<file path="src/rtl/voltage_to_dac_code_pkg.sv">
// rtl/voltage_to_dac_code_pkg.sv - shared calibration constants, widths and FSM states
//
// Purpose: board calibration constants shared by the DAC (voltage -> code)
// and ADC (code -> voltage) paths so both directions stay consistent, plus
// the divider operand widths and the conversion state enum.
// Ports: none (package).
package voltage_cal_pkg;

    // Calibration constants, voltages in volts x100, factors in x100 fixed point.
    localparam int unsigned REF_VOLTAGE = 500;
    localparam int unsigned DAC_MAX     = 255;
    localparam int unsigned SCALE_BASE  = 100;
    localparam int unsigned SCALE_MIN   = 132;
    localparam int unsigned SCALE_MAX   = 133;
    localparam int unsigned V_MIN       = 100;
    localparam int unsigned V_MAX       = 500;

    // Divider operand widths and iteration count (one quotient bit per cycle).
    localparam int NUM_W     = 24;
    localparam int DEN_W     = 17;
    localparam int DIV_ITERS = NUM_W;

    typedef enum logic [1:0] {
        IDLE = 2'd0,
        PREP = 2'd1,
        DIV  = 2'd2,
        DONE = 2'd3
    } state_t;

endpackage

</file>
<file path="src/rtl/voltage_to_dac_code_if.sv">
// rtl/voltage_to_dac_code_if.sv - request/result bundle for voltage_to_dac_code
//
// Purpose: groups the voltage request handshake and the DAC code result.
// Signals:
//   voltage_in [15:0] requested voltage, volts x100
//   in_valid          voltage_in is valid
//   in_ready          converter idle, request accepted on in_valid && in_ready
//   dac_code   [7:0]  calibrated DAC code, held until the next result
//   dac_valid         one-cycle strobe marking a new dac_code
//   clipped           last request was clamped to the reference voltage
// Modports: master drives the request, slave (the converter) drives results.
interface voltage_to_dac_code_if;
    logic [15:0] voltage_in;
    logic        in_valid;
    logic        in_ready;
    logic [7:0]  dac_code;
    logic        dac_valid;
    logic        clipped;

    modport master (
        output voltage_in, in_valid,
        input  in_ready, dac_code, dac_valid, clipped
    );

    modport slave (
        input  voltage_in, in_valid,
        output in_ready, dac_code, dac_valid, clipped
    );
endinterface

</file>
<file path="src/rtl/seq_divider.sv">
// rtl/seq_divider.sv - unsigned restoring divider, one quotient bit per cycle
//
// Purpose: computes i_dividend / i_divisor (24-bit / 17-bit) over 24 cycles.
// The first iteration is performed on the i_start edge itself, so o_done is
// high for one cycle starting 23 edges after the start edge, with
// o_quotient stable from then until the next start.
// Ports:
//   clk, rst    clock, synchronous active-high reset
//   i_start     load operands and begin (restarts an ongoing division)
//   i_dividend  24-bit numerator
//   i_divisor   17-bit denominator, must be non-zero
//   o_quotient  24-bit quotient
//   o_done      one-cycle completion strobe
module seq_divider
    import voltage_cal_pkg::*;
(
    input  logic             clk,
    input  logic             rst,
    input  logic             i_start,
    input  logic [NUM_W-1:0] i_dividend,
    input  logic [DEN_W-1:0] i_divisor,
    output logic [NUM_W-1:0] o_quotient,
    output logic             o_done
);

    logic [DEN_W-1:0] r_rem;
    logic [NUM_W-1:0] r_quo;   // dividend bits shift out the top, quotient bits in the bottom
    logic [DEN_W-1:0] r_den;
    logic [4:0]       r_cnt;
    logic             r_busy;
    logic             r_done;

    logic [DEN_W-1:0] w_rem_in;
    logic [NUM_W-1:0] w_quo_in;
    logic [DEN_W-1:0] w_den_in;
    logic [DEN_W:0]   w_shift;
    logic             w_fits;
    logic [DEN_W-1:0] w_rem_next;
    logic [NUM_W-1:0] w_quo_next;

    // On start the step works on the fresh operands so no cycle is spent loading.
    assign w_rem_in   = i_start ? '0 : r_rem;
    assign w_quo_in   = i_start ? i_dividend : r_quo;
    assign w_den_in   = i_start ? i_divisor : r_den;

    assign w_shift    = {w_rem_in, w_quo_in[NUM_W-1]};
    assign w_fits     = (w_shift >= {1'b0, w_den_in});
    // When the divisor fits, the difference is below the divisor and fits DEN_W bits.
    assign w_rem_next = w_fits ? DEN_W'(w_shift - {1'b0, w_den_in}) : w_shift[DEN_W-1:0];
    assign w_quo_next = {w_quo_in[NUM_W-2:0], w_fits};

    always_ff @(posedge clk) begin
        if (rst) begin
            r_rem  <= '0;
            r_quo  <= '0;
            r_den  <= '0;
            r_cnt  <= '0;
            r_busy <= 1'b0;
            r_done <= 1'b0;
        end else begin
            r_done <= 1'b0;
            if (i_start) begin
                r_rem  <= w_rem_next;
                r_quo  <= w_quo_next;
                r_den  <= i_divisor;
                r_cnt  <= 5'(DIV_ITERS - 1);
                r_busy <= 1'b1;
            end else if (r_busy) begin
                r_rem <= w_rem_next;
                r_quo <= w_quo_next;
                r_cnt <= r_cnt - 5'd1;
                if (r_cnt == 5'd1) begin
                    r_busy <= 1'b0;
                    r_done <= 1'b1;
                end
            end
        end
    end

    assign o_quotient = r_quo;
    assign o_done     = r_done;

endmodule

</file>
<file path="src/rtl/voltage_to_dac_code.sv">
// rtl/voltage_to_dac_code.sv - calibrated voltage to PCF8591 DAC code converter
//
// Purpose: clamps the requested voltage to the reference, applies the inverse
// of the board calibration (interpolated scale factor) and divides with
// round-half-up to produce the 8-bit DAC code. One conversion every 27 cycles.
// Ports:
//   clk  system clock
//   rst  synchronous active-high reset, aborts any conversion in flight
//   bus  voltage_to_dac_code_if.slave: voltage_in/in_valid/in_ready request,
//        dac_code/dac_valid/clipped result
module voltage_to_dac_code #(
    parameter int unsigned REF_VOLTAGE = voltage_cal_pkg::REF_VOLTAGE,
    parameter int unsigned DAC_MAX     = voltage_cal_pkg::DAC_MAX,
    parameter int unsigned SCALE_BASE  = voltage_cal_pkg::SCALE_BASE,
    parameter int unsigned SCALE_MIN   = voltage_cal_pkg::SCALE_MIN,
    parameter int unsigned SCALE_MAX   = voltage_cal_pkg::SCALE_MAX,
    parameter int unsigned V_MIN       = voltage_cal_pkg::V_MIN,
    parameter int unsigned V_MAX       = voltage_cal_pkg::V_MAX
) (
    input  logic                   clk,
    input  logic                   rst,
    voltage_to_dac_code_if.slave   bus
);
    import voltage_cal_pkg::*;

    state_t           r_state;
    state_t           w_next;

    logic [15:0]      r_v;          // clamped request
    logic             r_clip_pend;  // clip flag of the conversion in flight
    logic [7:0]       r_dac_code;
    logic             r_dac_valid;
    logic             r_clipped;

    logic             w_accept;
    logic             w_over;
    logic [31:0]      w_v32;
    logic [31:0]      w_scale;
    logic [DEN_W-1:0] w_den;
    logic [NUM_W-1:0] w_num;
    logic [NUM_W-1:0] w_quotient;
    logic             w_div_done;
    logic [7:0]       w_code;

    assign w_accept = bus.in_valid && (r_state == IDLE);
    assign w_over   = ({16'd0, bus.voltage_in} > REF_VOLTAGE);

    // Calibration factor, linearly interpolated between V_MIN and V_MAX (truncating).
    assign w_v32 = {16'd0, r_v};
    always_comb begin
        w_scale = SCALE_MIN;
        if (w_v32 >= V_MAX) begin
            w_scale = SCALE_MAX;
        end else if (w_v32 > V_MIN) begin
            w_scale = SCALE_MIN + ((w_v32 - V_MIN) * (SCALE_MAX - SCALE_MIN)) / (V_MAX - V_MIN);
        end
    end

    // Adding half the divisor turns the truncating divide into round-half-up.
    assign w_den = DEN_W'(w_scale * REF_VOLTAGE);
    assign w_num = NUM_W'(w_v32 * SCALE_BASE * DAC_MAX + (32'(w_den) >> 1));

    seq_divider u_div (
        .clk        (clk),
        .rst        (rst),
        .i_start    (r_state == PREP),
        .i_dividend (w_num),
        .i_divisor  (w_den),
        .o_quotient (w_quotient),
        .o_done     (w_div_done)
    );

    assign w_code = (w_quotient > NUM_W'(DAC_MAX)) ? 8'(DAC_MAX) : w_quotient[7:0];

    always_ff @(posedge clk) begin
        if (rst) begin
            r_state <= IDLE;
        end else begin
            r_state <= w_next;
        end
    end

    always_comb begin
        w_next = r_state;
        case (r_state)
            IDLE:    if (w_accept) w_next = PREP;
            PREP:    w_next = DIV;
            DIV:     if (w_div_done) w_next = DONE;
            DONE:    w_next = IDLE;
            default: w_next = IDLE;
        endcase
    end

    always_ff @(posedge clk) begin
        if (rst) begin
            r_v         <= '0;
            r_clip_pend <= 1'b0;
            r_dac_code  <= '0;
            r_dac_valid <= 1'b0;
            r_clipped   <= 1'b0;
        end else begin
            r_dac_valid <= 1'b0;
            if (w_accept) begin
                r_v         <= w_over ? 16'(REF_VOLTAGE) : bus.voltage_in;
                r_clip_pend <= w_over;
            end
            if (r_state == DONE) begin
                r_dac_code  <= w_code;
                r_clipped   <= r_clip_pend;
                r_dac_valid <= 1'b1;
            end
        end
    end

    assign bus.in_ready  = (r_state == IDLE);
    assign bus.dac_code  = r_dac_code;
    assign bus.dac_valid = r_dac_valid;
    assign bus.clipped   = r_clipped;

endmodule

</file>
<file path="src/flat_wrapper.sv">
// flat-port wrapper written by rule: the top's interface ports become plain ports
module voltage_to_dac_code_flat import voltage_cal_pkg::*;
#(
    parameter int unsigned REF_VOLTAGE = voltage_cal_pkg::REF_VOLTAGE,
    parameter int unsigned DAC_MAX     = voltage_cal_pkg::DAC_MAX,
    parameter int unsigned SCALE_BASE  = voltage_cal_pkg::SCALE_BASE,
    parameter int unsigned SCALE_MIN   = voltage_cal_pkg::SCALE_MIN,
    parameter int unsigned SCALE_MAX   = voltage_cal_pkg::SCALE_MAX,
    parameter int unsigned V_MIN       = voltage_cal_pkg::V_MIN,
    parameter int unsigned V_MAX       = voltage_cal_pkg::V_MAX
)
  (clk, rst, bus_voltage_in, bus_in_valid, bus_in_ready, bus_dac_code, bus_dac_valid, bus_clipped);
  voltage_to_dac_code_if bus_i ();
  input  logic clk;
  input  logic rst;
  input wire logic [$bits(bus_i.voltage_in)-1:0] bus_voltage_in;
  input wire logic [$bits(bus_i.in_valid)-1:0] bus_in_valid;
  output wire logic [$bits(bus_i.in_ready)-1:0] bus_in_ready;
  output wire logic [$bits(bus_i.dac_code)-1:0] bus_dac_code;
  output wire logic [$bits(bus_i.dac_valid)-1:0] bus_dac_valid;
  output wire logic [$bits(bus_i.clipped)-1:0] bus_clipped;
  assign bus_i.voltage_in = bus_voltage_in;
  assign bus_i.in_valid = bus_in_valid;
  assign bus_in_ready = bus_i.in_ready;
  assign bus_dac_code = bus_i.dac_code;
  assign bus_dac_valid = bus_i.dac_valid;
  assign bus_clipped = bus_i.clipped;
  voltage_to_dac_code #(.REF_VOLTAGE(REF_VOLTAGE), .DAC_MAX(DAC_MAX), .SCALE_BASE(SCALE_BASE), .SCALE_MIN(SCALE_MIN), .SCALE_MAX(SCALE_MAX), .V_MIN(V_MIN), .V_MAX(V_MAX)) u_core (.clk(clk), .rst(rst), .bus(bus_i));
endmodule
</file>
<file path="config.mk">
export PLATFORM = asap7
export DESIGN_NAME = voltage_to_dac_code_flat
export DESIGN_NICKNAME = d
export VERILOG_FILES = /design/src/rtl/voltage_to_dac_code_pkg.sv /design/src/rtl/voltage_to_dac_code_if.sv /design/src/rtl/seq_divider.sv /design/src/rtl/voltage_to_dac_code.sv /design/src/flat_wrapper.sv
export SDC_FILE = /design/constraint.sdc
export NUM_CORES = 1
export LEC_CHECK = 0
export CORE_MARGIN = 0.75
export CORE_UTILIZATION = 55
export CORNER = BC
export CTS_CLUSTER_DIAMETER = 15
export DETAILED_ROUTE_END_ITERATION = 16
export DONT_BUFFER_PORTS = 1
export MAX_ROUTING_LAYER = M5
export PLACE_DENSITY = 0.73
export SYNTH_ARGS = -nofsm -noshare
export SYNTH_HDL_FRONTEND = slang
export SYNTH_SLANG_ARGS = --single-unit
</file>
<file path="constraint.sdc">
# times in ps, capacitances in fF
create_clock -name clk -period 1024 [get_ports clk]
set_input_delay 102.4 -clock clk [delete_from_list [all_inputs] [get_ports clk]]
set_output_delay 102.4 -clock clk [all_outputs]
set_load 5 [all_outputs]
</file>
==> flow_summary.yaml, run 1 <==
drt:
  drt_iter0_markers: 247
  drc: 0
  wl_m3_um: 1070
  vias: 8414
  wire_per_inst_um: 1.86
  drtAntennaViolNets: 0
  drt_pass1_iterations: 4
  via_per_inst: 7.39
  wl_m4_um: 127
  wl_um: 2120
  wl_m2_um: 867
timing:
  min_period_ps: 979
  rsz0062_at_grt: "no"
  slew_headroom_pct: 29.1
  worstMarginPinSlew_ps: 227
  max_freq_mhz: 1020
  slew_viol_final: 0
  period_share_pct: 95.6
  timing.final.ws_setup_ps: 44.9
  fin_tns_setup_ps: 0
  setup_viol: 0
  hold_violations: 0
  skew_ps: 4.14
floorplanning:
  io_pins: 30
  die_area_um2: 285
  die_w_um: 16.9
  die_y_um: 16.9
  initial_core_util_pct: 56.1
  coreArea_um2: 232
  rows: 56
worst_setup_path:
  cp.required_ps: 1072
  r2r_end: "u_core.u_div.r_rem[0]$_SDFFE_PP0P_"
  cp-start-kind: "flop"
  cp_data_arrival_time_ps: 1027
  r2r_slack_ps: 45
  worstPathMaxFanout: 12
  worstReg2RegStart: "u_core.r_v[0]$_SDFFE_PP0P_"
  worstSetupPathType: "flop to flop"
  rr_worst_depth: 26
  endpoint_kind: "flop"
clock_tree:
  htree_levels: 3
  clock_latency_ps: 50
  cts_made_buffers: 9
  post-cts-setup-buffers: 0
  cts.sinks: 87
  clkTransAtPathRegs_ps: 23
  post_cts_resized: 0
  cts_max_path_buffers: 2
  hold_buffers: 0
  cts_tree: "done"
  cts-root-buf: "BUFx4"
synth:
  yosysSeqAreaShare_pct: 19.5
  yosysWarnings: 1
  postSynthAreaPerCell_um2: 0.125
  synth_ff_type: "DFFHQNx1"
  yosys_register_bits: 87
  synthesis.area_um2: 130
  synth_top_area_cell: "DFFHQNx1"
  synth_area_leaders: "DFFHQNx1 19%, XNOR2x2 14%, FAx1 10%, MAJx2 5.0%, AO21x1 4.9%"
  synth_top_area_share_pct: 19.5
  async_flop_share_pct: 0
  synthDistinctLibCells: 39
  syn_inst: 1042
global_route:
  grt_remaining_overflow: 0
  grt.total_usage_pct: 12.0
  grt_pass1_vias: 7819
  grt_start_max_net_pins: 75
  grt_first_pass_wirelength_um: 3550
run:
  maxCapViolCount: 0
run_status:
  status: "finished clean"
placement:
  gp_congestion: 0.617
  hpwl_um: 1600
  dp_slack_ps: 42.1
  numPortBuffers: 0
cells_and_area:
  final_cell_mix: "140 x INVx1, 117 x XNOR2x2, 87 x DFFHQNx1"
  num-nets-final: 1106
  syn_to_final_growth_pct: 1.50
  fillCellCount: 1213
  final_common_cell: "INVx1"
  multi_input_area_um2: 94.1
  area.sequential_um2: 25.4
  layout-drive-gt1-share_pct: 39.2
  n_antenna_cell: 0
min_path:
  whs_path_depth: 1
  hold_path_class: "flop to flop"
  hold_end: "u_core.bus.dac_code[3]$_SDFFE_PP0P_"
  hold_start: "u_core.bus.dac_code[3]$_SDFFE_PP0P_"
[layout make-up]
| type | instances | area share, % |
|---|---|---|
| Tie cell | 20 | 0.662 |
| Clock inverter | 6 | 0.574 |
| Inverter | 140 | 4.63 |
| Sequential cell | 87 | 19.2 |
| Multi-Input combinational cell | 759 | 71.2 |
| Timing Repair Buffer | 6 | 0.530 |
| Tap cell | 112 | 2.47 |
| Clock buffer | 9 | 0.695 |
[worst max-delay path, cell delays in order, from the launching register on]
cell	delay, ps
DFFHQNx1	70
AND2x2	31
XNOR2x2	23
XNOR2x2	28
FAx1	21
INVx1	13
FAx1	134
FAx1	112
FAx1	50
INVx1	17
FAx1	31
INVx1	14
FAx1	106
OAI22x1	18
OA211x2	30
OR4x1	31
OA211x2	29
OAI21x1	9
OA211x2	22
INVx1	9
FAx1	23
XNOR2x2	28
XNOR2x2	26
OR4x1	33
OR3x1	23
AO21x1	15
AO32x1	22
[per-stage QoR]
step | hold WS, ps | cell area (um^2) | utilization (%) | instances
after detailed placement | 35.1 | 130 | 56.1 | 1123
after global placement | 34.8 | 130 | 56.1 | 1123
after CTS | 35.4 | 132 | 56.9 | 1138
final | 35.1 | 132 | 57.0 | 1139
after floorplan | 34.0 | 131 | - | 1060
after global routing | 36.4 | 132 | 57.0 | 1139
[cell families (layout without fill, tap and decap cells)]
group                    after synthesis  after routing  synth area share, %
other                                  2             20               0.0672
adder cells (fa/ha/maj)              114            114                 15.1
flip-flops                            87             87                 19.5
buffers and inverters                194            161                 8.19
AND/OR/NAND/NOR                      232            232                 16.0
XOR/XNOR                             142            142                 17.5
AO/OA/AOI/OAI                        271            271                 23.7
[cell usage after synthesis, types with 25 or more instances]
master / n
INVx1: 140
XNOR2x2: 117
DFFHQNx1: 87
AO21x1: 73
AND2x2: 72
FAx1: 64
OA21x2: 51
MAJx2: 50
OA211x2: 46
BUFx2: 45
NAND2x1: 43
NOR2x1: 37
AND3x1: 29
XOR2x2: 25
[flip-flops by register name (all words and copies together), names as in the netlist]
name,count
u_core.r_clip_pend,1
u_core.u_div.r_rem,17
u_core.u_div.r_cnt,5
u_core.bus.clipped,1
u_core.r_v,9
u_core.u_div.r_den,17
u_core.u_div.o_done,1
u_core.r_state,2
u_core.u_div.o_quotient,24
u_core.u_div.r_busy,1
u_core.bus.dac_code,8
u_core.bus.dac_valid,1
[metal layers]
metal / share of wire, % / GRT usage (%)
M2: 41 / 22.6
M3: 51 / 19.3
M4: 6.0 / 1.20
M5: 2.4 / 1.74
M6: 0 / -
M7: 0 / -
[how the worst max path moves through the flow]
stage,endpoint,cells after the start,startpoint,slack (ps)
5_1_grt,u_core.u_div.r_rem[0]$_SDFFE_PP0P_,26,u_core.r_v[0]$_SDFFE_PP0P_,9
4_1_cts,u_core.u_div.r_rem[0]$_SDFFE_PP0P_,26,u_core.r_v[0]$_SDFFE_PP0P_,44
2_1_floorplan,u_core.u_div.r_rem[0]$_SDFFE_PP0P_,32,u_core.r_v[1]$_SDFFE_PP0P_,62
3_3_place_gp,u_core.u_div.r_rem[0]$_SDFFE_PP0P_,26,u_core.r_v[0]$_SDFFE_PP0P_,57
3_5_place_dp,u_core.u_div.r_rem[0]$_SDFFE_PP0P_,26,u_core.r_v[0]$_SDFFE_PP0P_,42
6_report,u_core.u_div.r_rem[0]$_SDFFE_PP0P_,26,u_core.r_v[0]$_SDFFE_PP0P_,45
Power of run 1 is not shown: default switching activity piles up to over one toggle a cycle in this logic, so the estimate is an artifact.
==> inputs of run 2 (changes only) <==
--- a/config.mk
+++ b/config.mk
@@ -5,12 +5,14 @@
 export SDC_FILE = /design/constraint.sdc
 export NUM_CORES = 1
 export LEC_CHECK = 0
+export ABC_AREA = 1
 export CORE_MARGIN = 0.75
 export CORE_UTILIZATION = 55
 export CORNER = BC
 export CTS_CLUSTER_DIAMETER = 15
 export DETAILED_ROUTE_END_ITERATION = 16
 export DONT_BUFFER_PORTS = 1
+export GPL_ROUTABILITY_DRIVEN = 0
 export MAX_ROUTING_LAYER = M5
 export PLACE_DENSITY = 0.73
 export SYNTH_ARGS = -nofsm -noshare
==> flow_summary.yaml, run 2 <==
run_status:
  status: "finished clean"
timing:
  worstMarginPinSlew_ps: 238
  hold_violations: 0
  max_freq_mhz: 1060
  slew_headroom_pct: 25.6
  rsz0062_at_grt: "no"
  period_share_pct: 92.0
  fin_tns_setup_ps: 0
  setup_viol: 0
  slew_viol_final: 0
  skew_ps: 6.01
  min_period_ps: 942
clock_tree:
  clock_latency_ps: 52
  cts_made_buffers: 9
  cts_max_path_buffers: 2
  cts_tree: "done"
  clkTransAtPathRegs_ps: 26
  cts-root-buf: "BUFx4"
  htree_levels: 3
  post_cts_resized: 0
  hold_buffers: 0
  cts.sinks: 87
  post-cts-setup-buffers: 0
worst_setup_path:
  worstReg2RegStart: "u_core.r_v[2]$_SDFFE_PP0P_"
  cp.required_ps: 1063
  cp_slowest_stage_delay_ps: 136
  cp_data_arrival_time_ps: 982
  r2r_slack_ps: 82
  cp-start-kind: "flop"
  worstSetupPathType: "flop to flop"
  critPathSlowestCell: "FAx1"
  worstPathMaxFanout: 8
  endpoint_kind: "flop"
  path_common_cell: "FAx1"
  crit_start: "u_core.r_v[2]$_SDFFE_PP0P_"
drt:
  drc: 0
  vias: 8162
  wl_m2_um: 842
  wire_per_inst_um: 1.72
  wl_um: 2050
  wl_m3_um: 1030
  drt_pass1_iterations: 4
  wl_m4_um: 140
  via_per_inst: 6.84
  drt_iter0_markers: 174
  drtAntennaViolNets: 0
synth:
  postSynthAreaPerCell_um2: 0.119
  synth_ff_type: "DFFHQNx1"
  synth_top_area_cell: "DFFHQNx1"
  synthesis.area_um2: 129
  async_flop_share_pct: 0
  synth_xor_area_share_pct: 15.3
  synth_simple_gate_area_share_pct: 19.8
  synth_comb_area_leader: "compound AO/OA/AOI/OAI gates"
  synthDistinctLibCells: 43
  synth_most_common_cell: "INVx1"
  yosysSeqAreaShare_pct: 19.7
  yosys_register_bits: 87
  synth_top_area_share_pct: 19.7
  syn_inst: 1082
  synth_compound_area_share_pct: 23.2
  yosysWarnings: 1
  netlist_top_cells_count: "186 x INVx1, 102 x AO21x1, 102 x XOR2x2, 87 x DFFHQNx1, 77 x NOR2x1"
  synth_area_leaders: "DFFHQNx1 20%, XOR2x2 13%, FAx1 10%, AO21x1 6.9%, INVx1 6.3%"
  yosys.area_share.adder_pct: 12.5
floorplanning:
  die_y_um: 16.8
  die_w_um: 16.8
  rows: 56
  initial_core_util_pct: 55.7
  io_pins: 30
  coreArea_um2: 231
  die_area_um2: 282
global_route:
  grt.total_usage_pct: 12.1
  grt_remaining_overflow: 0
  grt_pass1_vias: 7738
  grt_first_pass_wirelength_um: 3520
  grt_start_max_net_pins: 55
placement:
  numPortBuffers: 0
  dpl.cell_count: 1177
  hpwl_um: 1590
cells_and_area:
  fillCellCount: 1252
  final_common_cell: "INVx1"
  final_cell_mix: "186 x INVx1, 102 x AO21x1, 102 x XOR2x2"
  largest_reg_flops: 24
  syn_to_final_growth_pct: 2.62
  finalNonFillerCells: 1193
  layout-drive-gt1-share_pct: 28.7
  n_antenna_cell: 0
  num-nets-final: 1159
run:
  maxCapViolCount: 0
min_path:
  hold_path_class: "flop to flop"
  hold_start: "u_core.r_clip_pend$_SDFFE_PP0P_"
## run 2: changes by cell type after synthesis, moves of 17 or more
cell     before  now
AOI21x1      18   62
NOR2x1       37   77
OR3x1        24    3
INVx1       140  186
XNOR2x2     117   20
OAI21x1      20   37
OA211x2      46    8
MAJx2        50   23
XOR2x2       25  102
NAND2x1      43   64
AO21x1       73  102
## run 2: cell families (layout without fill, tap and decap cells)
family / Yosys count / count (layout)
buffers and inverters: 231 / 212
DFF: 87 / 87
other: 2 / 20
and+or+nand+nor: 267 / 267
adders and majority gates: 87 / 87
AOI/OAI and AO/OA: 285 / 285
xor gates and xnor gates: 123 / 123
## run 2: layer usage
layer | global-route usage (%) | share of wire, % | vias up
M7 | - | 0 | -
M6 | - | 0 | 0
M5 | 1.74 | 1.7 | 0
M4 | 1.44 | 6.8 | 30
M3 | 19.3 | 50 | 304
M2 | 22.6 | 41 | 4558
M1 | - | - | 3270
## run 2: area by class of cell
type	instances	area (um^2)	area share, %
repair buffers	4	0.350	0.265
clock inverters	4	0.452	0.342
clock buffers	12	2.03	1.53
tie cells	20	0.875	0.663
well taps	112	3.27	2.47
multi-input cells	762	91.2	69.1
inverters	192	8.51	6.45
flip-flops and latches	87	25.4	19.2
## run 2: final timing paths
check | end | depth (start not counted)
setup / recovery | u_core.u_div.r_rem[0]$_SDFFE_PP0P_ | 31
hold / removal | u_core.bus.clipped$_SDFFE_PP0P_ | 2
setup reg to reg | u_core.u_div.r_rem[0]$_SDFFE_PP0P_ | 31
hold reg to reg | u_core.bus.clipped$_SDFFE_PP0P_ | 2
## run 2: worst max-delay path, delay by kind of cell (launching register included)
kind                       cells  cell delay (ps)
and+or+nand+nor                7               97
AOI/OAI and AO/OA              9              113
buffers and inverters          5               75
xor gates and xnor gates       3              108
DFF                            1               73
adders and majority gates      7              458
## run 2: stage by stage
stage,util [%],hold WS [ps],worst slack (ps),instance area [um^2]
final,57.1,38.1,81.5,132
after global routing,57.1,41.8,29.4,132
after CTS,57.1,40.4,78.1,132
after detailed placement,56.1,43.6,79.8,130
after global placement,56.1,43.3,95.1,130
after floorplan,-,38.9,114,129
Power of run 2 is left out for the same reason.
